===== config.mk =====
export PLATFORM = ihp-sg13g2
export DESIGN_NAME = fp_unpack_pipe_flat
export DESIGN_NICKNAME = d
export VERILOG_FILES = /design/src/rtl/fp_pkg.sv /design/src/rtl/fp_unpack_pipe_if.sv /design/src/rtl/fp_classify.sv /design/src/rtl/fp_unpack_pipe.sv /design/src/flat_wrapper.sv
export SDC_FILE = /design/constraint.sdc
export NUM_CORES = 1
export LEC_CHECK = 0
export BUFFER_PORTS_ARGS = -buffer_cell sg13g2_buf_2
export CORE_MARGIN = 22
export CORE_UTILIZATION = 51
export DETAILED_ROUTE_END_ITERATION = 7
export HOLD_SLACK_MARGIN = 0.02
export PLACE_DENSITY = 0.72
export SLEW_MARGIN = 0
export SYNTH_ARGS = -nofsm -noshare
export SYNTH_HDL_FRONTEND = slang
export SYNTH_HIERARCHICAL = 1
export SYNTH_SLANG_ARGS = --single-unit

===== constraint.sdc =====
create_clock -name clk -period 1.69 [get_ports clk]
set_clock_uncertainty 0.05 [all_clocks]
set_input_delay 0.338 -clock clk [delete_from_list [all_inputs] [get_ports clk]]
set_output_delay 0.338 -clock clk [all_outputs]
set_load 0.01 [all_outputs]

===== src/rtl/fp_pkg.sv =====
// Shared constants and types for the FP operand unpacker: precision codes,
// per-format exponent geometry and the packed classification word.
package fp_pkg;

    localparam int XLEN  = 64;
    localparam int EXPW  = 13;
    localparam int MANW  = 53;
    localparam int FRACW = MANW - 1;
    localparam int INFOW = 4 + EXPW;

    typedef enum logic [1:0] {
        PREC_ILL = 2'b00,
        PREC_H   = 2'b01,
        PREC_S   = 2'b10,
        PREC_D   = 2'b11
    } prec_e;

    localparam int EXPW_D = 11;
    localparam int EXPW_S = 8;
    localparam int EXPW_H = 5;

    localparam int BIAS_D = 1023;
    localparam int BIAS_S = 127;
    localparam int BIAS_H = 15;

    localparam logic [EXPW_D-1:0] EMAX_D = 11'h7FF;
    localparam logic [EXPW_D-1:0] EMAX_S = 11'h0FF;
    localparam logic [EXPW_D-1:0] EMAX_H = 11'h01F;

    localparam int INFO_ZERO = 16;
    localparam int INFO_NORM = 15;
    localparam int INFO_INF  = 14;
    localparam int INFO_NAN  = 13;

    typedef struct packed {
        logic            is_zero;
        logic            is_norm;
        logic            is_inf;
        logic            is_nan;
        logic [EXPW-1:0] exp;
    } info_t;

    // Exponent is carried at double width (11 bits) for every format; narrower
    // formats arrive zero-extended, so one classifier serves all three.
    function automatic info_t mk_info(input logic [EXPW_D-1:0] e,
                                      input logic [EXPW_D-1:0] emax,
                                      input logic              frac_nz);
        info_t r;
        r.is_zero = (e == '0) && !frac_nz;
        r.is_norm = (e != '0);
        r.is_inf  = (e == emax) && !frac_nz;
        r.is_nan  = (e == emax) && frac_nz;
        r.exp     = {{(EXPW - EXPW_D){1'b0}}, e};
        return r;
    endfunction

endpackage


===== src/rtl/fp_unpack_pipe_if.sv =====
// Operand-in / classified-result-out bus of the unpacker.
// The slave modport is the pipeline's view; master is the producer/consumer side.
interface fp_unpack_pipe_if;
    import fp_pkg::*;

    logic              in_valid;
    logic              in_ready;
    logic [XLEN-1:0]   in_op;
    logic [1:0]        in_prec;
    logic              out_valid;
    logic              out_ready;
    logic [INFOW-1:0]  out_info;
    logic              out_sign;
    logic [MANW-1:0]   out_mant;
    logic              out_snan;
    logic              out_err;

    modport slave (
        input  in_valid, in_op, in_prec, out_ready,
        output in_ready, out_valid, out_info, out_sign, out_mant, out_snan, out_err
    );

    modport master (
        output in_valid, in_op, in_prec, out_ready,
        input  in_ready, out_valid, out_info, out_sign, out_mant, out_snan, out_err
    );

endinterface


===== src/rtl/fp_classify.sv =====
// Combinational IEEE-754 field extraction and classification for double/single/half.
// Latency: none. Backpressure: n/a (pure function of op/prec).
module fp_classify
    import fp_pkg::*;
(
    input  logic [XLEN-1:0] op_i,
    input  logic [1:0]      prec_i,
    output info_t           info_o,
    output logic            sign_o,
    output logic [MANW-1:0] mant_o,
    output logic            snan_o,
    output logic            err_o
);

    logic [EXPW_D-1:0] e_raw;
    logic [EXPW_D-1:0] emax;
    logic [FRACW-1:0]  frac;
    logic              frac_nz;
    info_t             info_raw;

    // Fraction is left-aligned into 52 bits so its MSB is always frac[FRACW-1].
    always_comb begin
        e_raw  = '0;
        emax   = '0;
        frac   = '0;
        sign_o = 1'b0;
        err_o  = 1'b0;
        case (prec_i)
            PREC_D: begin
                sign_o = op_i[63];
                e_raw  = op_i[62:52];
                emax   = EMAX_D;
                frac   = op_i[51:0];
            end
            PREC_S: begin
                sign_o = op_i[31];
                e_raw  = {{(EXPW_D - EXPW_S){1'b0}}, op_i[30:23]};
                emax   = EMAX_S;
                frac   = {op_i[22:0], 29'b0};
            end
            PREC_H: begin
                sign_o = op_i[15];
                e_raw  = {{(EXPW_D - EXPW_H){1'b0}}, op_i[14:10]};
                emax   = EMAX_H;
                frac   = {op_i[9:0], 42'b0};
            end
            default: err_o = 1'b1;
        endcase
    end

    assign frac_nz  = (frac != '0);
    assign info_raw = mk_info(e_raw, emax, frac_nz);

    // An illegal precision must not look like a zero/inf, so gate the flags.
    always_comb begin
        info_o = info_raw;
        snan_o = info_raw.is_nan && !frac[FRACW-1];
        if (err_o) begin
            info_o = '0;
            snan_o = 1'b0;
        end
    end

    assign mant_o = {e_raw != '0, frac};

endmodule


===== src/rtl/fp_unpack_pipe.sv =====
// Two-stage unpacker: S1 registers the raw operand, S2 registers the classified result.
// Latency: 2 cycles from accepted operand to out_valid; sustains 1 result/cycle.
// Backpressure: in_ready is combinational from stage occupancy and out_ready; S2 holds while stalled.
module fp_unpack_pipe
    import fp_pkg::*;
(
    input  logic               clk,
    input  logic               rst_n,
    input  logic               flush,
    fp_unpack_pipe_if.slave    bus
);

    logic              s1_vld_q, s1_vld_d;
    logic [XLEN-1:0]   s1_op_q;
    logic [1:0]        s1_prec_q;

    logic              s2_vld_q, s2_vld_d;
    info_t             s2_info_q;
    logic              s2_sign_q;
    logic [MANW-1:0]   s2_mant_q;
    logic              s2_snan_q;
    logic              s2_err_q;

    info_t             c_info;
    logic              c_sign;
    logic [MANW-1:0]   c_mant;
    logic              c_snan;
    logic              c_err;

    logic              s1_adv, s2_adv, s1_ld, s2_ld;

    assign s2_adv      = !s2_vld_q || bus.out_ready;
    assign s1_adv      = !s1_vld_q || s2_adv;
    assign bus.in_ready = s1_adv;

    // Flush only kills the valids; data registers keep their contents.
    assign s1_ld = s1_adv && bus.in_valid && !flush;
    assign s2_ld = s2_adv && s1_vld_q && !flush;

    always_comb begin
        s1_vld_d = s1_vld_q;
        s2_vld_d = s2_vld_q;
        if (flush) begin
            s1_vld_d = 1'b0;
            s2_vld_d = 1'b0;
        end else begin
            if (s1_adv) s1_vld_d = bus.in_valid;
            if (s2_adv) s2_vld_d = s1_vld_q;
        end
    end

    fp_classify u_classify (
        .op_i   (s1_op_q),
        .prec_i (s1_prec_q),
        .info_o (c_info),
        .sign_o (c_sign),
        .mant_o (c_mant),
        .snan_o (c_snan),
        .err_o  (c_err)
    );

    always_ff @(posedge clk or negedge rst_n) begin
        if (!rst_n) begin
            s1_vld_q  <= 1'b0;
            s1_op_q   <= '0;
            s1_prec_q <= '0;
            s2_vld_q  <= 1'b0;
            s2_info_q <= '0;
            s2_sign_q <= 1'b0;
            s2_mant_q <= '0;
            s2_snan_q <= 1'b0;
            s2_err_q  <= 1'b0;
        end else begin
            s1_vld_q <= s1_vld_d;
            s2_vld_q <= s2_vld_d;
            if (s1_ld) begin
                s1_op_q   <= bus.in_op;
                s1_prec_q <= bus.in_prec;
            end
            if (s2_ld) begin
                s2_info_q <= c_info;
                s2_sign_q <= c_sign;
                s2_mant_q <= c_mant;
                s2_snan_q <= c_snan;
                s2_err_q  <= c_err;
            end
        end
    end

    assign bus.out_valid = s2_vld_q;
    assign bus.out_info  = s2_info_q;
    assign bus.out_sign  = s2_sign_q;
    assign bus.out_mant  = s2_mant_q;
    assign bus.out_snan  = s2_snan_q;
    assign bus.out_err   = s2_err_q;

endmodule


===== src/flat_wrapper.sv =====
// flat-port wrapper written by rule: the top's interface ports become plain ports
module fp_unpack_pipe_flat import fp_pkg::*;
  (clk, rst_n, flush, bus_in_valid, bus_in_op, bus_in_prec, bus_out_ready, bus_in_ready, bus_out_valid, bus_out_info, bus_out_sign, bus_out_mant, bus_out_snan, bus_out_err);
  fp_unpack_pipe_if bus_i ();
  input  logic clk;
  input  logic rst_n;
  input  logic flush;
  input wire logic [$bits(bus_i.in_valid)-1:0] bus_in_valid;
  input wire logic [$bits(bus_i.in_op)-1:0] bus_in_op;
  input wire logic [$bits(bus_i.in_prec)-1:0] bus_in_prec;
  input wire logic [$bits(bus_i.out_ready)-1:0] bus_out_ready;
  output wire logic [$bits(bus_i.in_ready)-1:0] bus_in_ready;
  output wire logic [$bits(bus_i.out_valid)-1:0] bus_out_valid;
  output wire logic [$bits(bus_i.out_info)-1:0] bus_out_info;
  output wire logic [$bits(bus_i.out_sign)-1:0] bus_out_sign;
  output wire logic [$bits(bus_i.out_mant)-1:0] bus_out_mant;
  output wire logic [$bits(bus_i.out_snan)-1:0] bus_out_snan;
  output wire logic [$bits(bus_i.out_err)-1:0] bus_out_err;
  assign bus_i.in_valid = bus_in_valid;
  assign bus_i.in_op = bus_in_op;
  assign bus_i.in_prec = bus_in_prec;
  assign bus_i.out_ready = bus_out_ready;
  assign bus_in_ready = bus_i.in_ready;
  assign bus_out_valid = bus_i.out_valid;
  assign bus_out_info = bus_i.out_info;
  assign bus_out_sign = bus_i.out_sign;
  assign bus_out_mant = bus_i.out_mant;
  assign bus_out_snan = bus_i.out_snan;
  assign bus_out_err = bus_i.out_err;
  fp_unpack_pipe u_core (.clk(clk), .rst_n(rst_n), .flush(flush), .bus(bus_i));
endmodule

==> impl_metrics.yaml, run 1 <==
logic_synthesis:
  ys.flop_type: "dfrbpq_1"
  ys_seq_area_frac: 0.574
  yosysMostFrequentCell: "mux2_1"
  ys_seq_elements: 141
  synth_top_area_share: 0.574
  synth_warnings: 5
  syn_inst: 499
  synth.largest_area_cell: "dfrbpq_1"
  ys_top_cells_by_area: "dfrbpq_1, mux2_1, buf_16"
  netlist_area_sq_um: 12000
  synth_cell_types: 32
  synth_commonest_cells: "mux2_1, dfrbpq_1, and2_1"
  syn_area_per_cell_sq_um: 24.1
min_path:
  hp-class: "primary input to register"
  hp-start: "flush"
global_routing:
  antenna_found_initial: 0
  grt_max_degree: 17
  grt_busiest_layer: "Metal2"
  grt_pass1_vias: 5140
  grt_usage: 0.0900
  globalRoutemetal4Util: 0.00252
  use_metal3: 0.151
  grt-ovfl-total: 0
  use_metal2: 0.213
  grt_pass1_wl_um: 38700
cts:
  clock_latency_ns: 0.36
  clk_pin_slew_ns: 0.02
  clk_path_buf_depth: 3
  cts_made_buffers: 49
  cts.htree.levels: 5
  holdBufCountCts: 0
  cts.repair.resized: 0
  cts.sinks: 141
  cts_tree: "done"
  cts_root_buf: "buf_8"
  post-cts-setup-buffers: 0
drt:
  dr.pass1.iters: 4
  drc: 0
  post_drt_wl_per_cell_um: 34.6
  drtIter0Drc: 182
  postRouteAntennaNets: 0
  wl_um: 26300
  num_vias: 4683
  via_per_inst: 6.15
timing:
  setup_violations: 0
  slew_viol_final: 0
  worst_pin_slew_ns: 0.232
  drv_fanout: 1
  hold_viol: 0
  setup_tns_ns: 0
  relSlewSlack: 0.908
  grt_setup_unrepaired: "no"
  period_share: 0.911
  fmax_ghz: 0.650
  period_minus_slack_ns: 1.54
job:
  max_cap_viol_count: 0
placement:
  place_area_sq_um: 13300
  port_buffers: 145
  hpwl_um: 21000
  dp_cells: 699
  gp_congestion: 0.560
floorplan:
  die_area_sq_um: 39100
  die_h_um: 198
  num_rows: 40
  num_tap_cells: 0
  die_x_um: 198
  io_pins: 146
  core_sq_um: 23200
  start_util: 0.520
layout:
  fillCellCount: 1103
  post-route-util: 0.643
  fin_cells: 761
  area_growth_pct: 23.6
  final_cell_area_sq_um: 14900
  multi_input_area_sq_um: 4270
  regArea_sq_um: 6910
  n_antenna_cell: 0
  final_nets: 821
  layout-drive-gt1-share: 0.297
setup_path:
  r2r-start: "u_core/s1_prec_q[0]"
  start_kind: "register"
  arrival_ns: 1.74
  endpoint_kind: "register"
  critPathKind: "register to register"
  critPathLaunch: "u_core/s1_prec_q[0]"
  critical_path_required_ns: 1.89
  critPathMaxFanout: 8
pwr:
  total_power_uw: 11100
  p_leak_uw: 0.640
  power.density_nw_per_um2: 749
  ir_drop_mv: 6.26
outcome:
  violations: "max-fanout violations"
  status: "finished with violations"
-- cell families after synthesis --
group | count (synthesis) | share of synthesized area
muxes | 155 | 0.235
DFF | 141 | 0.574
and+or+nand+nor | 108 | 0.0850
buffers and inverters | 53 | 0.0710
AOI/OAI and AO/OA | 41 | 0.0340
other | 1 | 0.000603
-- worst paths after layout --
kind	depth (start not counted)	end	slack, ns
max	8	u_core/bus.out_info[14]	0.15
min	2	u_core/s1_vld_q	0.06
max reg2reg	8	u_core/bus.out_info[14]	0.15
min reg2reg	1	u_core/bus.out_mant[23]	0.26
max in group asynchronous	3	u_core/bus.out_info[12]	0.85
min in group asynchronous	1	u_core/bus.out_mant[39]	0.21
-- sequential cells by signal (all words and copies together) (netlist names) --
| name | flops |
|---|---|
| u_core/bus.out_err | 1 |
| u_core/bus.out_info | 17 |
| u_core/bus.out_mant | 53 |
| u_core/bus.out_sign | 1 |
| u_core/bus.out_snan | 1 |
| u_core/bus.out_valid | 1 |
| u_core/s1_op_q | 64 |
| u_core/s1_prec_q | 2 |
| u_core/s1_vld_q | 1 |
-- worst max-delay path, cell delays in order, from the launching register on --
cell,delay [ns]
dfrbpq_1,0.20
buf_1,0.15
buf_1,0.17
a22oi_1,0.14
and4_1,0.19
o21ai_1,0.07
or4_1,0.25
nor3_2,0.09
mux2_1,0.10
-- power breakdown --
part           total, uW  internal [uW]  switching, uW
combinational       1480            795            681
clock               4030           2820           1200
sequential          5630           5320            309
-- per-layer routing --
layer	vias to the layer above	wire, um
Metal1	2392	-
Metal2	2195	13300
Metal3	94	12400
Metal4	2	588
Metal5	-	50
-- area by class of cell --
class / instances / area share
clock buffers: 49 / 0.101
multi-input cells: 304 / 0.287
flip-flops and latches: 141 / 0.464
clock inverters: 13 / 0.00476
inverters: 20 / 0.00756
tie cells: 2 / 0.000976
repair buffers: 232 / 0.135
-- per-stage QoR --
stage	hold WS [ns]	setup slack (ns)
global placement	0.253	0.194
floorplan	0.240	0.310
detailed placement	0.259	0.170
global route	0.0443	0.0646
CTS	0.0408	0.160
finish	0.0598	0.150
-- layout by cell type, fill, tap and decap left out, types with 7 or more instances in the layout --
| cell type | synthesis | routed |
|---|---|---|
| inv_1 | 18 | 31 |
| dfrbpq_1 | 141 | 141 |
| buf_16 | 7 | 16 |
| a21oi_1 | 17 | 17 |
| and2_1 | 32 | 32 |
| mux2_1 | 144 | 144 |
| buf_8 | 13 | 35 |
| nor4_1 | 7 | 7 |
| mux2_2 | 11 | 11 |
| nand2_1 | 29 | 29 |
| a22oi_1 | 18 | 18 |
| buf_2 | 1 | 157 |
| buf_1 | 9 | 73 |
No activity file was read; power rests on OpenSTA's default activity.
==> run 2, diff against run 1 <==
--- a/constraint.sdc
+++ b/constraint.sdc
@@ -3,3 +3,3 @@
 set_input_delay 0.338 -clock clk [delete_from_list [all_inputs] [get_ports clk]]
 set_output_delay 0.338 -clock clk [all_outputs]
-set_load 0.01 [all_outputs]
+set_load 0.1 [all_outputs]
==> run 2 against run 1 <==
  * Clock power hardly changed
  * Routed wire length up 1.4%
  * Largest cell class unchanged
  * Critical endpoint is now u_core/bus.out_info[16]
  * The run still ends with max-fanout violations unresolved
  * Non-clock buffer count decreased by 3
  * Combinational power increased by 87%
  * Die area unchanged
  * Via count up 2.2%
==> impl_metrics.yaml, run 2 (synthesis gave the netlist of run 1 again) <==
outcome:
  status: "finished with violations"
  violations: "max-fanout violations"
setup_path:
  critPathKind: "register to register"
  endpoint_kind: "register"
  start_kind: "register"
  r2r_setup_slack_ns: 0.01
  arrival_ns: 1.89
  critPathMaxFanout: 8
  r2r-start: "u_core/s1_prec_q[1]"
  r2r-end: "u_core/bus.out_info[16]"
  critical_path_required_ns: 1.90
  worst_r2r_path_depth: 9
  critPathLaunch: "u_core/s1_prec_q[1]"
cts:
  post-cts-setup-buffers: 0
  cts.htree.levels: 5
  clk_path_buf_depth: 3
  clk_pin_slew_ns: 0.03
  cts_tree: "done"
  cts.sinks: 141
  cts_root_buf: "buf_8"
  clock_latency_ns: 0.38
  holdBufCountCts: 0
  cts_made_buffers: 49
min_path:
  hold_path_end: "u_core/bus.out_valid"
  hold_depth: 2
  hp-class: "primary input to register"
  hp-start: "flush"
floorplan:
  io_pins: 146
  die_x_um: 198
  die_area_sq_um: 39100
  die_h_um: 198
  start_util: 0.520
  num_tap_cells: 0
  num_rows: 40
  core_sq_um: 23200
layout:
  top_register: "u_core/s1_op_q"
  fin_cells: 758
  area_growth_pct: 23.6
  final_cell_area_sq_um: 14900
  final_common_cell: "buf_2"
  largest_reg_flops: 64
  layout-drive-gt1-share: 0.303
  n_antenna_cell: 0
  fillCellCount: 1079
  final_nets: 818
  final_cell_mix: "buf_2, mux2_1, dfrbpq_1"
global_routing:
  grt_max_degree: 17
  grt_pass1_vias: 5227
  use_metal2: 0.219
  grt-ovfl-total: 0
  antenna_found_initial: 0
  grt_pass1_wl_um: 39900
  globalRoutemetal4Util: 0.00275
  use_metal3: 0.159
  grt_usage: 0.0935
  grt_busiest_layer: "Metal2"
drt:
  drtIter0Drc: 311
  post_drt_wl_per_cell_um: 35.3
  via_per_inst: 6.31
  drc: 0
  dr.pass1.iters: 4
  num_vias: 4786
  postRouteAntennaNets: 0
  wl_um: 26700
timing:
  setup_violations: 0
  worst_pin_slew_ns: 0.248
  slew_viol_final: 0
  period_share: 0.993
  drv_fanout: 1
  fmax_ghz: 0.596
  relSlewSlack: 0.901
  setup_slack_ns: 0.0120
  period_minus_slack_ns: 1.68
  grt_setup_unrepaired: "no"
  hold_viol: 0
  fin_hold_ws_ns: 0.0617
placement:
  port_buffers: 145
  dp_cells: 696
  place_area_sq_um: 13300
  gp_congestion: 0.562
  pre_cts_ws_ns: 0.0606
  hpwl_um: 20900
pwr:
  p_leak_uw: 0.643
  power.density_nw_per_um2: 838
  ir_drop_mv: 5.63
job:
  max_cap_viol_count: 0
[run 2: changes by cell type in the layout (fill, tap and decap cells not counted)]
cell / change
buf_1: -6
buf_2: +1
buf_4: +2
dfrbpq_1: -1
dfrbpq_2: +1
[run 2: worst max-delay path, cell delays in order, from the launching register on]
cell and delay [ns]:
dfrbpq_1 0.25, buf_2 0.15, inv_2 0.08, buf_1 0.12
a21oi_1 0.10, nor4_1 0.26, nand4_1 0.21, buf_1 0.13
nor3_2 0.10, mux2_1 0.11
[run 2: per-stage QoR]
| stage | power (uW) | TNS (ns) | utilization |
|---|---|---|---|
| finish | 12500 | 0 | 0.642 |
| global route | 12900 | 0 | 0.642 |
| CTS | 12500 | 0 | 0.642 |
| detailed placement | 8450 | 0 | 0.574 |
| global placement | 8420 | 0 | 0.574 |
| floorplan | 7750 | -11.40 | - |
[run 2: worst max path at each step]
stage                     cells after the start                 endpoint  slack, ns
after floorplan                               6       u_core/s1_op_q[13]      -0.20
after global placement                        9  u_core/bus.out_info[16]       0.12
after detailed placement                      9  u_core/bus.out_info[16]       0.06
after CTS                                     9  u_core/bus.out_info[16]       0.01
after global routing                          8      u_core/bus.out_snan       0.02
final                                         9  u_core/bus.out_info[16]       0.01
[run 2: power breakdown]
| group | switching [uW] | internal, uW | total, uW |
|---|---|---|---|
| Combinational | 1960 | 811 | 2770 |
| Clock | 1210 | 2830 | 4040 |
| Sequential | 323 | 5320 | 5640 |
| Total | 3500 | 8960 | 12500 |
[run 2: cell type report]
cell class	count	area, sq um	area share
flip-flops and latches	141	6910	0.465
inverters	20	112	0.00756
clock inverters	13	70.8	0.00476
repair buffers	229	2000	0.134
clock buffers	49	1500	0.101
multi-input cells	304	4270	0.287
tie cells	2	14.5	0.000976
[run 2: layer usage]
layer | share of wire | wire [um] | up-vias
Metal1 | - | - | 2394
Metal4 | 0.041 | 1080 | 0
Metal5 | 0 | 0 | -
Metal3 | 0.47 | 12700 | 156
Metal2 | 0.49 | 13000 | 2236
[run 2: repair_timing]
item                                    in CTS  in global routing
endpoints found under the setup margin       0                  4
endpoints found under the hold margin        0                  0
gates resized for setup                      0                  2
